**src/rtl/sreg_pkg.sv**
```systemverilog
// Shared constants and FSM state encoding for the shift-register readout/config controller.
package sreg_pkg;

    localparam int SREG_W = 42;
    localparam int LANE_W = SREG_W / 2;

    typedef enum logic [2:0] {
        IDLE   = 3'd0,
        LOAD   = 3'd1,
        READ   = 3'd2,
        PVALID = 3'd3,
        CFG    = 3'd4
    } rdctl_state_t;

endpackage

```
**src/rtl/sreg_lane_deser.sv**
```systemverilog
// Serial-in/parallel-out lane register; exposes the post-shift value so the
// owner can capture a complete word on the same edge as the last sample.
module sreg_lane_deser #(
    parameter int LANE_W = 21
) (
    input  logic              sclk,
    input  logic              rst_n,
    input  logic              en,
    input  logic              din,
    output logic [LANE_W-1:0] lane_next
);

    logic [LANE_W-1:0] lane_r;

    assign lane_next = {lane_r[LANE_W-2:0], din};

    // Shift one tap sample in per enabled edge, MSB first.
    always_ff @(posedge sclk or negedge rst_n) begin
        if (!rst_n) begin
            lane_r <= '0;
        end else if (en) begin
            lane_r <= lane_next;
        end else begin
            lane_r <= lane_r;
        end
    end

endmodule

```
**src/rtl/sreg_readout_ctrl.sv**
```systemverilog
// Drives shift/serial_in/write_cfg of the 42-bit pixel/config shift register,
// deserializing its two taps into a pixel word and serializing config words in.
module sreg_readout_ctrl
    import sreg_pkg::*;
#(
    parameter int SREG_W = 42
) (
    input  logic              sclk,
    input  logic              rst_n,
    input  logic              rd_req,
    input  logic              cfg_valid,
    output logic              cfg_ready,
    input  logic [SREG_W-1:0] cfg_data,
    input  logic [1:0]        sreg_tap,
    output logic              shift_o,
    output logic              serial_o,
    output logic              write_cfg_o,
    output logic [SREG_W-1:0] pix_data,
    output logic              pix_valid,
    input  logic              pix_ready,
    output logic              busy
);

    localparam int LANE_W = SREG_W / 2;
    localparam int CNT_W  = $clog2(SREG_W);
    localparam logic [CNT_W-1:0] LANE_LAST = CNT_W'(LANE_W - 1);
    localparam logic [CNT_W-1:0] SREG_LAST = CNT_W'(SREG_W - 1);

    rdctl_state_t      state_r;
    logic [CNT_W-1:0]  cnt_r;
    logic [CNT_W-1:0]  cnt_next_s;
    logic [CNT_W-1:0]  cfg_idx_s;
    logic              cfg_bit_s;
    logic [SREG_W-1:0] shadow_r;
    logic [LANE_W-1:0] upper_next_s;
    logic [LANE_W-1:0] lower_next_s;
    logic              lane_en_s;

    assign cfg_ready = (state_r == IDLE);
    assign busy      = (state_r != IDLE);
    assign lane_en_s = (state_r == READ);

    sreg_lane_deser #(.LANE_W(LANE_W)) u_upper (
        .sclk      (sclk),
        .rst_n     (rst_n),
        .en        (lane_en_s),
        .din       (sreg_tap[1]),
        .lane_next (upper_next_s)
    );

    sreg_lane_deser #(.LANE_W(LANE_W)) u_lower (
        .sclk      (sclk),
        .rst_n     (rst_n),
        .en        (lane_en_s),
        .din       (sreg_tap[0]),
        .lane_next (lower_next_s)
    );

    // Next config bit to present: the one following the bit currently on serial_o.
    always_comb begin
        cnt_next_s = cnt_r + CNT_W'(1);
        cfg_idx_s  = CNT_W'(SREG_W - 2) - cnt_r;
        if (cnt_r < SREG_LAST) begin
            cfg_bit_s = shadow_r[cfg_idx_s];
        end else begin
            cfg_bit_s = 1'b0;
        end
    end

    // Control FSM; outputs are set for the state being entered so they are glitch-free.
    always_ff @(posedge sclk or negedge rst_n) begin
        if (!rst_n) begin
            state_r     <= IDLE;
            cnt_r       <= '0;
            shift_o     <= 1'b0;
            serial_o    <= 1'b0;
            write_cfg_o <= 1'b0;
            pix_valid   <= 1'b0;
            pix_data    <= '0;
            shadow_r    <= '0;
        end else begin
            case (state_r)
                IDLE: begin
                    cnt_r       <= '0;
                    write_cfg_o <= 1'b0;
                    if (cfg_valid) begin
                        shadow_r <= cfg_data;
                        shift_o  <= 1'b1;
                        serial_o <= cfg_data[SREG_W-1];
                        state_r  <= CFG;
                    end else if (rd_req) begin
                        shift_o  <= 1'b0;
                        serial_o <= 1'b0;
                        state_r  <= LOAD;
                    end else begin
                        shift_o  <= 1'b0;
                        serial_o <= 1'b0;
                    end
                end
                LOAD: begin
                    cnt_r    <= '0;
                    shift_o  <= 1'b1;
                    serial_o <= 1'b0;
                    state_r  <= READ;
                end
                READ: begin
                    if (cnt_r == LANE_LAST) begin
                        cnt_r     <= '0;
                        shift_o   <= 1'b0;
                        pix_data  <= {upper_next_s, lower_next_s};
                        pix_valid <= 1'b1;
                        state_r   <= PVALID;
                    end else begin
                        cnt_r <= cnt_next_s;
                    end
                end
                PVALID: begin
                    if (pix_ready) begin
                        pix_valid <= 1'b0;
                        cnt_r     <= '0;
                        state_r   <= IDLE;
                    end else begin
                        pix_valid <= 1'b1;
                    end
                end
                CFG: begin
                    if (cnt_r == SREG_LAST) begin
                        cnt_r       <= '0;
                        shift_o     <= 1'b0;
                        serial_o    <= 1'b0;
                        write_cfg_o <= 1'b0;
                        state_r     <= IDLE;
                    end else begin
                        cnt_r       <= cnt_next_s;
                        serial_o    <= cfg_bit_s;
                        write_cfg_o <= (cnt_next_s == SREG_LAST);
                    end
                end
                default: begin
                    cnt_r       <= '0;
                    shift_o     <= 1'b0;
                    serial_o    <= 1'b0;
                    write_cfg_o <= 1'b0;
                    pix_valid   <= 1'b0;
                    state_r     <= IDLE;
                end
            endcase
        end
    end

endmodule
```
**config.mk**
```make
export PLATFORM = asap7
export DESIGN_NAME = sreg_readout_ctrl
export DESIGN_NICKNAME = d
export VERILOG_FILES = /design/src/rtl/sreg_pkg.sv /design/src/rtl/sreg_lane_deser.sv /design/src/rtl/sreg_readout_ctrl.sv
export SDC_FILE = /design/constraint.sdc
export NUM_CORES = 1
export LEC_CHECK = 0
export BUFFER_PORTS_ARGS = -buffer_cell BUFx3_ASAP7_75t_R
export CAP_MARGIN = 25
export CORE_MARGIN = 0.75
export CORE_UTILIZATION = 46
export CORNER = TC
export CTS_BUF_LIST = BUFx8_ASAP7_75t_R BUFx16f_ASAP7_75t_R
export DETAILED_ROUTE_END_ITERATION = 12
export PLACE_DENSITY = 0.75
export REMOVE_ABC_BUFFERS = 1
export SKIP_LAST_GASP = 1
export SYNTH_ARGS = -nofsm -noshare
export SYNTH_HDL_FRONTEND = slang
export SYNTH_SLANG_ARGS = --single-unit
```
**constraint.sdc**
```tcl
# times in ps, capacitances in fF
create_clock -name sclk -period 260 [get_ports sclk]
set_input_delay 13 -clock sclk [delete_from_list [all_inputs] [get_ports sclk]]
set_output_delay 13 -clock sclk [all_outputs]
set_load 0.5 [all_outputs]
```
==> results by group, run 1 <==
Power
  – Total Power: 2.80 mW
  – Power per standard cell area: 20400 nW/um^2
  – Worst vdd ir: 6.93 mV
  – Leak pwr: 123 nW

Finish
  – Number of diodes: 0
  – Final instance area: 138 um^2
  – Layout fillers: 919
  – Footprint of the multi-input gates: 38.2 um^2
  – Commonest non-fill, non-tap cell in the layout: BUFx2
  – Nets: 1098
  – Commonest cells after routing, fill and taps aside: BUFx2 (146), DFFASRHQNx1 (136), TIEHIx1 (136)
  – Core Util, Final: 68.5%
  – P&R area growth vs syn: 46.0%
  – Layout cell share with drive strength beyond 1: 47.3%
  – Register area: 51.6 um^2
  – Non-Filler Instances: 1164

Clock tree
  – CTS H-tree lvls: 4
  – CTS tree: built
  – Root buffer cell: BUFx8
  – CTS Buf Count: 17
  – Clock sink count: 136
  – Worst-path clk slew: 13 ps
  – Worst-Skew Late Latency: 77 ps
  – Max clock buf depth: 2

Critical path
  – CP Launch Type: register
  – Crit-path cells: BUFx3 > NAND2x1 > OR5x1 > AND4x2 > AO21x2 > AO21x1 > AO32x1
  – Worst Path Max Fanout: 5
  – CP max stage delay: 75 ps
  – WP data required: 315 ps
  – Slowest-stage cell, CP: DFFASRHQNx1
  – Worst setup path category: reg -> reg
  – Crit path max-delay family: simple AND/OR/NAND/NOR gates
  – R2R cell count: 7
  – Setup crit end kind: register
  – CP Depth: 7
  – Critical Path AT: 335 ps
  – Buf/Inv on CP: 1

Die
  – Io pins: 97
  – Die area: 250 um^2
  – Core ar.: 201 um^2
  – Die extent in x: 15.8 um
  – Initial Util: 47.0%
  – Die Y: 15.8 um
  – Row count: 52

Outcome
  – Status: finished with violations
  – Failing checks: negative setup slack

STA
  – Worst Skew: 5.35 ps
  – Setup violations, final: 47
  – Final worst path period share: 108%
  – FMAX: 3570 MHz
  – Hold Violations, Final: 0
  – Unrepaired setup endpoints after global routing: true
  – Final WS setup: -20.1 ps
  – Hold slack final: 6.39 ps
  – Slew margin rel.: 58.4%
  – Final Max Slew Viols: 0
  – Setup TNS: -513 ps
  – Minimum clock period: 280 ps
  – Worst-margin pin slew: 133 ps

Global routing
  – Grt peak-use layer: M3
  – GR Layer Usage M4: 2.81%
  – Global-route wire length before repair: 3090 um
  – GR Util M2: 20.1%
  – GRT M3 Usage: 21.1%
  – Largest net degree at the start of global routing: 44
  – Number of global-route vias before repair: 6706
  – GRT overflow: 0
  – GRT Total Usage: 9.62%

Placement
  – Worst slack, placed: -18.8 ps
  – Placed Area: 114 um^2
  – Gpl congestion: 0.554
  – IO Port Bufs: 96
  – Post-DP HPWL: 1190 um
  – Post-Place Cells: 967

Yosys
  – Count of different cell masters after synthesis: 37
  – Register bit total from synthesis: 136
  – Syn avg cell area: 0.152 um^2
  – Ys Warns: 1
  – Synthesized instance count: 621
  – Sequential area share after synthesis: 54.6%
  – Area of the mapped netlist: 94.4 um^2

Routing
  – DR WL/cell: 1.69 um
  – Vias: 7122
  – Via density: 6.12
  – Drt drc: 0
  – DRT Wirelength: 1970 um
  – Iteration-0 DRC Markers: 170
  – TritonRoute pass-1 iters: 4
  – Post-DRT Antenna Nets: 0

Hold path
  – Worst Hold Class: in -> reg
  – Worst Hold Depth: 5

Run
  – Max-cap violation count: 0
[power by group]
group | switching [mW] | internal [mW] | leakage, nW
Sequential | 0.231 | 0.821 | 22.3
Clock | 0.288 | 0.465 | 9.73
Combinational | 0.447 | 0.552 | 91.1
[cell families after synthesis]
| kind of cell | share of synthesized area [%] |
|---|---|
| flops | 54.6 |
| fa+ha+maj | 0.139 |
| other cells | 0.0464 |
| buf+inv | 7.39 |
| compound gates | 19.0 |
| simple gates | 17.9 |
| xor+xnor | 0.850 |
[area by class of cell]
class                      instances  area share [%]
sequential                       136            37.4
multi-input combinational        369            27.8
timing repair buffer             310            20.9
tie                              136            4.32
clock buffer                      18            3.98
inverter                          79            2.58
tap                              104            2.20
clock inverter                    12           0.847
[cells in the mapped netlist]
cell type,n,area (um^2)
AO33x2,1,0.146
INVx2,2,0.117
OR4x1,2,0.204
BUFx2,16,1.17
BUFx3,16,1.40
INVx1,75,3.28
AND2x4,1,0.146
XNOR2x2,5,0.802
AOI22x1,1,0.146
AOI221x1,1,0.204
AND2x2,43,3.76
BUFx6f,5,0.729
AND4x1,4,0.408
DFFASRHQNx1,136,51.6
NAND2x1,58,5.07
AND4x2,1,0.117
OA21x2,41,4.18
INVx4,1,0.0875
AO22x1,3,0.394
AOI21x1,40,4.67
AND3x1,8,0.700
OR3x1,15,1.31
INVx3,1,0.0729
BUFx4f,1,0.117
NOR2x1,47,4.11
OA211x2,20,2.33
MAJx2,1,0.131
NOR2x2,1,0.146
AO21x2,1,0.102
AND3x2,1,0.102
TIEHIx1,1,0.0437
OR5x1,2,0.233
OR2x2,5,0.437
AO21x1,58,5.07
NAND3x1,1,0.160
OAI21x1,2,0.233
AO32x1,4,0.467
[metal layers]
metal	vias to the layer above	wire length, um
M7	-	0
M6	0	0
M5	0	57
M4	74	168
M3	403	1090
M2	3913	655
M1	2732	-
[worst register-to-register path, stage delays in order (launching register included)]
cell	delay [ps]
DFFASRHQNx1	75
BUFx3	29
NAND2x1	12
OR5x1	24
AND4x2	43
AO21x2	29
AO21x1	22
AO32x1	25
[sequential cells by signal, indices dropped and copies added, names as in the netlist]
name,flops
state_r,3
cnt_r,6
pix_data,42
shift_o,1
u_lower.lane_r,20
pix_valid,1
shadow_r,41
write_cfg_o,1
serial_o,1
u_upper.lane_r,20
[path summary, 6_finish.rpt]
check                                       from                  endpoint  slack (ps)
min                                 cfg_data[37]  shadow_r[37]$_DFFE_PN0P_           6
min reg2reg                pix_valid$_DFFE_PN0P_     pix_valid$_DFFE_PN0P_          62
max in group asynchronous                  rst_n      cnt_r[4]$_DFFE_PN0P_         184
max                         cnt_r[1]$_DFFE_PN0P_      cnt_r[2]$_DFFE_PN0P_         -20
max reg2reg                 cnt_r[1]$_DFFE_PN0P_      cnt_r[2]$_DFFE_PN0P_         -20
min in group asynchronous                  rst_n  shadow_r[10]$_DFFE_PN0P_          12
[what timing repair did]
action                     in CTS  in global routing
setup buffers                   6                  5
hold buffers                  145                  0
setup endpoints to repair      51                 51
hold endpoints to repair       83                  0
gates resized for setup        15                 55
pin swaps                      12                  5
cloned                          7                  6
Power figures use the tool's default switching activity.
==> run 2, diff against run 1 <==
SYNTH_HIERARCHICAL = 1   (was not set)
SYNTH_MINIMUM_KEEP_SIZE = 0   (was not set)
==> results by group, run 2 <==
Power
  – Gate power share: 43.0%
  – Worst vdd ir: 7.43 mV
  – Sequential power share: 31.0%
  – Leak pwr: 123 nW
  – Pint: 1.98 mW
  – Power per standard cell area: 21700 nW/um^2
  – Clk pwr share: 26.0%
  – Sw frac: 34.4%
  – P_sw: 1.04 mW

Global routing
  – GR Layer Usage M4: 2.64%
  – Largest net degree at the start of global routing: 46
  – Global-route wire length before repair: 3280 um
  – GRT overflow: 0
  – GRT Total Usage: 9.80%
  – GR Util M2: 22.8%
  – Number of global-route vias before repair: 6927
  – GRT M3 Usage: 19.9%
  – Grt peak-use layer: M2

Routing
  – WL M2: 736 um
  – TritonRoute pass-1 iters: 3
  – Drt drc: 0
  – Vias: 7300
  – M4 routed WL: 202 um
  – M3 WL: 1010 um
  – DR WL/cell: 1.67 um
  – Iteration-0 DRC Markers: 173
  – DRT Wirelength: 2000 um
  – Via density: 6.09
  – Post-DRT Antenna Nets: 0

Critical path
  – Reg-to-reg slack, setup: -25 ps
  – CP Depth: 8
  – R2R cell count: 8
  – CP Launch Type: register
  – Worst Path Max Fanout: 8
  – Slowest-stage cell, CP: DFFASRHQNx1
  – Setup crit end kind: register
  – Buf/Inv on CP: 2
  – Critical Path End: serial_o$_DFFE_PN0N_
  – Worst setup path category: reg -> reg
  – Critical Path AT: 341 ps
  – Crit-path cells: BUFx6f > BUFx12f > NAND2x1 > OA211x2 > OR3x1 > AO21x1 > AND4x1 > AO31x2
  – Worst Setup SP: cnt_r[1]$_DFFE_PN0P_
  – Worst r2r dst: serial_o$_DFFE_PN0N_
  – WP data required: 316 ps
  – Crit path max-delay family: flip-flops
  – CP max stage delay: 78 ps
  – Reg2reg start: cnt_r[1]$_DFFE_PN0P_

Die
  – Initial Util: 46.7%
  – Row count: 53
  – Core ar.: 207 um^2
  – Die Y: 16 um
  – Io pins: 97
  – Die area: 256 um^2
  – Die extent in x: 16 um

Finish
  – P&R area growth vs syn: 43.8%
  – Commonest non-fill, non-tap cell in the layout: BUFx2
  – Top Registers: pix_data x42, shadow_r x41
  – Largest register FFs: 42
  – Non-Filler Instances: 1198
  – Layout fillers: 934
  – Commonest cells after routing, fill and taps aside: BUFx2 (139), DFFASRHQNx1 (136), TIEHIx1 (136)
  – Number of diodes: 0
  – Layout cell share with drive strength beyond 1: 43.9%
  – Nets: 1128
  – Core Util, Final: 67.2%
  – Most flops, register: pix_data

Outcome
  – Failing checks: negative setup slack
  – Status: finished with violations

Placement
  – IO Port Bufs: 96
  – Post-DP HPWL: 1230 um
  – Gpl congestion: 0.567
  – Post-Place Cells: 1002

STA
  – Unrepaired setup endpoints after global routing: true
  – Hold Violations, Final: 0
  – Worst Skew: 8.05 ps
  – Setup violations, final: 65
  – Minimum clock period: 285 ps
  – Final worst path period share: 110%
  – Final Max Slew Viols: 0
  – Final WS setup: -25.0 ps
  – Slew margin rel.: 35.8%
  – FMAX: 3510 MHz
  – Worst-margin pin slew: 205 ps

Run
  – Max-cap violation count: 0

Yosys
  – Register bit total from synthesis: 136
  – Adder-cell share of the synthesized area: 0%
  – Area of the mapped netlist: 96.7 um^2
  – Sequential area share after synthesis: 53.3%
  – Largest family of logic cells by synthesized area: simple AND/OR/NAND/NOR gates
  – Main area contributors after synthesis: DFFASRHQNx1 (53%), AO21x1 (7.1%), NOR2x1 (6.9%)
  – Post-synthesis compound-gate area fraction: 17.8%
  – Count of different cell masters after synthesis: 35
  – Synthesized instance count: 664
  – Simple-gate share of the synthesized area: 17.8%
  – Xor/xnor cell area share of the yosys netlist: 0.829%
  – Top_reg_cell synth: DFFASRHQNx1
  – Ys Warns: 34
  – Post-synth top area cell: DFFASRHQNx1
  – Syn avg cell area: 0.146 um^2
  – Fraction of registers with async set/reset: 100%
  – Top-count cell post-synth: DFFASRHQNx1
  – Top cell type's share of synthesized area: 53.3%
  – Commonest cells post-synth: DFFASRHQNx1 (136), INVx1 (110), AO21x1 (79)

Clock tree
  – CTS H-tree lvls: 4
  – CTS tree: built
  – Max clock buf depth: 2
  – Worst-path clk slew: 13 ps
  – CTS Buf Count: 17
  – Root buffer cell: BUFx8
  – Clock sink count: 136
  – Worst-Skew Late Latency: 80 ps

Hold path
  – Worst Hold Class: in -> reg
-- run 2: power groups by stage --
stage,Sequential (mW),Combinational [mW],Clock [mW]
2_1_floorplan,0.960,0.838,0
3_3_place_gp,0.944,1.07,0
3_5_place_dp,0.945,1.08,0
4_1_cts,0.932,1.21,0.790
5_1_grt,0.944,1.35,0.811
6_report,0.933,1.30,0.784
-- run 2: per-stage QoR --
| stage | power [mW] | instance area (um^2) | setup TNS [ps] | hold slack, ps | setup WS [ps] |
|---|---|---|---|---|---|
| after floorplan | 1.80 | 97.9 | -25295 | -8.16 | -311 |
| after global routing | 3.11 | 139 | -1445 | 1.62 | -32.5 |
| after CTS | 2.94 | 138 | -806 | 2.59 | -24.6 |
| final | 3.01 | 139 | -710 | 3.64 | -25.0 |
| after global placement | 2.01 | 114 | -185 | 36.2 | -15.8 |
| after detailed placement | 2.03 | 114 | -236 | 36.4 | -18.4 |
-- run 2: worst min-delay path: stages --
cell and delay, ps:
BUFx2 15, BUFx2 17, BUFx3 16, BUFx2 17, AO21x1 19
-- run 2: logic make-up after synthesis --
family,after synthesis
buf+inv,157
other cells,3
compound gates,172
xor+xnor,5
flops,136
simple gates,191
-- run 2: worst min path at each step --
stage | from | end | slack (ps) | cells past startpoint
global route | cfg_data[36] | shadow_r[36]$_DFFE_PN0P_ | 2 | 5
CTS | cfg_data[31] | shadow_r[31]$_DFFE_PN0P_ | 3 | 5
finish | cfg_data[39] | shadow_r[39]$_DFFE_PN0P_ | 4 | 5
floorplan | rst_n | cnt_r[0]$_DFFE_PN0P_ | -8 | 0
global placement | cfg_data[31] | shadow_r[31]$_DFFE_PN0P_ | 36 | 2
detailed placement | cfg_data[39] | shadow_r[39]$_DFFE_PN0P_ | 36 | 2
-- run 2: cell type report --
| cell class | instances | area [um^2] | share of cell area [%] |
|---|---|---|---|
| Clock inverter | 15 | 1.87 | 1.34 |
| Inverter | 115 | 5.15 | 3.70 |
| Sequential cell | 136 | 51.6 | 37.1 |
| Tie cell | 136 | 5.95 | 4.28 |
| Multi-Input combinational cell | 369 | 38.0 | 27.3 |
| Tap cell | 106 | 3.09 | 2.22 |
| Timing Repair Buffer | 304 | 28.2 | 20.3 |
| Clock buffer | 17 | 5.31 | 3.82 |
-- run 2: timing repair --
action                     in CTS  in global routing
pin swaps                      13                 14
hold buffers                  139                  0
gates resized for setup        72                 27
setup buffers                  12                  5
cloned                         10                  2
hold endpoints to repair       95                  0
setup endpoints to repair      70                 98
-- run 2: metal layers --
metal,share of wire (%),vias up
M1,-,2807
M2,37,3921
M3,50,497
M4,10,75
M5,2.6,0
M6,0,0
M7,0,-
==> run 3, diff against run 2 <==
ABC_AREA = 1   (was not set)
==> results by group, run 3 <==
Outcome
  – Status: finished with violations
  – Failing checks: negative setup slack

STA
  – Final Max Slew Viols: 0
  – Unrepaired setup endpoints after global routing: true
  – Worst Skew: 7.30 ps
  – Final worst path period share: 107%
  – Slew margin rel.: 2.42%
  – Hold Violations, Final: 0
  – Final WS setup: -16.9 ps
  – Hold slack final: 5.33 ps
  – Setup violations, final: 89
  – FMAX: 3610 MHz
  – Minimum clock period: 277 ps
  – Worst-margin pin slew: 312 ps

Finish
  – P&R area growth vs syn: 40.3%
  – Layout cell share with drive strength beyond 1: 39.1%
  – Nets: 1196
  – Non-Filler Instances: 1270
  – Commonest cells after routing, fill and taps aside: NAND2x1 (144), BUFx2 (139), DFFASRHQNx1 (137), TIEHIx1 (137), BUFx3 (132)
  – Number of diodes: 0
  – Top Registers: pix_data x42, shadow_r x42
  – Commonest non-fill, non-tap cell in the layout: NAND2x1
  – Core Util, Final: 65.3%

Critical path
  – Critical Path AT: 332 ps
  – Crit-path cells: BUFx3 > NAND2x2 > NOR2x2 > BUFx6f > NAND2x2 > BUFx6f > BUFx4 > AO21x1
  – Worst Setup SP: state_r[1]$_DFFE_PN0P_
  – CP max stage delay: 65 ps
  – R2R cell count: 8
  – Slowest-stage cell, CP: DFFASRHQNx1
  – Worst setup path category: reg -> reg
  – CP Launch Type: register
  – Worst r2r dst: shadow_r[32]$_DFFE_PN0P_
  – Critical Path End: shadow_r[32]$_DFFE_PN0P_
  – Worst Path Max Fanout: 12
  – Reg2reg start: state_r[1]$_DFFE_PN0P_
  – Reg-to-reg slack, setup: -17 ps
  – Setup crit end kind: register
  – WP data required: 315 ps

Power
  – P_sw: 1.07 mW
  – Clk pwr share: 28.3%
  – Worst vdd ir: 7.65 mV
  – Sequential power share: 26.8%
  – Sw frac: 38.4%
  – Gate power share: 44.9%
  – Power per standard cell area: 19200 nW/um^2
  – Total Power: 2.79 mW
  – Leak pwr: 123 nW
  – Pint: 1.72 mW

Yosys
  – Top_reg_cell synth: DFFASRHQNx1
  – Top cell type's share of synthesized area: 50.3%
  – Main area contributors after synthesis: DFFASRHQNx1 (50%), NAND2x1 (13%), NOR2x1 (6.9%)
  – Syn avg cell area: 0.144 um^2
  – Count of different cell masters after synthesis: 31
  – Top-count cell post-synth: NAND2x1
  – Ys Warns: 34
  – Fraction of registers with async set/reset: 100%
  – Register bit total from synthesis: 137
  – Commonest cells post-synth: NAND2x1 (154), DFFASRHQNx1 (137), INVx1 (95)
  – Synthesized instance count: 719
  – Area of the mapped netlist: 103 um^2
  – Sequential area share after synthesis: 50.3%
  – Post-synth top area cell: DFFASRHQNx1

Clock tree
  – Worst-Skew Late Latency: 79 ps
  – CTS tree: built
  – Root buffer cell: BUFx8
  – Worst-path clk slew: 14 ps
  – CTS H-tree lvls: 4
  – CTS Buf Count: 17
  – Clock sink count: 137
  – Max clock buf depth: 2

Routing
  – Drt drc: 0
  – Top sig layer: M5
  – DRT Wirelength: 2120 um
  – TritonRoute pass-1 iters: 4
  – DR WL/cell: 1.67 um
  – Post-DRT Antenna Nets: 0
  – WL M2: 792 um
  – M3 WL: 1090 um
  – Vias: 7653
  – Iteration-0 DRC Markers: 182
  – Via density: 6.03
  – M4 routed WL: 161 um

Die
  – Die extent in x: 16.5 um
  – Core ar.: 222 um^2
  – Initial Util: 46.5%
  – Die area: 272 um^2
  – Io pins: 97
  – Row count: 55
  – Die Y: 16.5 um

Global routing
  – Global-route wire length before repair: 3230 um
  – GRT overflow: 0
  – GRT Total Usage: 9.28%
  – Number of global-route vias before repair: 6843
  – Largest net degree at the start of global routing: 138

Hold path
  – Worst Hold Class: in -> async

Placement
  – IO Port Bufs: 96
  – Post-Place Cells: 1071
  – Post-DP HPWL: 1250 um
  – Gpl congestion: 0.539

Run
  – Max-cap violation count: 0
-- run 3: power by group through the flow --
stage               clock network, mW  logic [mW]  registers [mW]
global placement                    0       0.982           0.747
floorplan                           0       0.717           0.764
finish                          0.788        1.25           0.748
CTS                             0.795        1.08           0.741
global route                    0.817        1.31           0.756
detailed placement                  0       0.990           0.748
-- run 3: cell families after synthesis --
logic type,Yosys count,share of synthesized area (%)
xor gates and xnor gates,7,1.09
AOI/OAI and AO/OA,131,13.2
buffers and inverters,154,9.37
other,3,0.127
and+or+nand+nor,287,26.0
DFF,137,50.3
-- run 3: how the worst min path moves through the flow --
stage / cells after the start / slack, ps / endpoint
after detailed placement: 3 / 36 / u_upper/lane_r[0]$_DFFE_PN0P_
final: 5 / 5 / pix_data[1]$_DFFE_PN0P_
after global routing: 5 / 5 / pix_data[0]$_DFFE_PN0P_
after CTS: 6 / 5 / u_lower/lane_r[0]$_DFFE_PN0P_
after floorplan: 0 / -8 / cnt_r[0]$_DFFE_PN0P_
after global placement: 3 / 35 / u_upper/lane_r[0]$_DFFE_PN0P_
-- run 3: critical path, delay by kind of cell, from the launching register on --
family | cells | cell delay, ps
buf+inv | 4 | 108
flops | 1 | 65
simple gates | 3 | 56
compound gates | 1 | 24
-- run 3: layout make-up --
class	count	area, um^2
Clock buffer	17	5.31
Clock inverter	15	1.88
Fill cell	1073	77.2
Inverter	122	6.05
Multi-Input combinational cell	425	42.5
Sequential cell	137	51.9
Tap cell	110	3.21
Tie cell	137	5.99
Timing Repair Buffer	307	28.1
-- run 3: timing repair --
action                                  4_1_cts  5_1_grt
cloned                                        1        8
setup buffers                                 5       15
endpoints found under the setup margin       85      106
hold buffers                                138        1
pin swaps                                    14       12
hold endpoints to repair                    187       15
resized for setup                            22       44
-- run 3: per-stage QoR --
stage                     instance area [um^2]  setup slack, ps  setup TNS [ps]
after floorplan                            105             -486          -34813
after global placement                     122            -14.2            -424
after detailed placement                   122            -18.1            -589
after CTS                                  141            -16.7            -609
after global routing                       145            -23.0           -1405
final                                      145            -16.9            -787
-- run 3: routing by layer --
metal / vias to the layer above / global-route usage [%]
M7: - / 0
M6: 0 / 0
M5: 0 / 2.90
M4: 97 / 2.19
M3: 430 / 18.7
M2: 4210 / 21.8
M1: 2916 / -
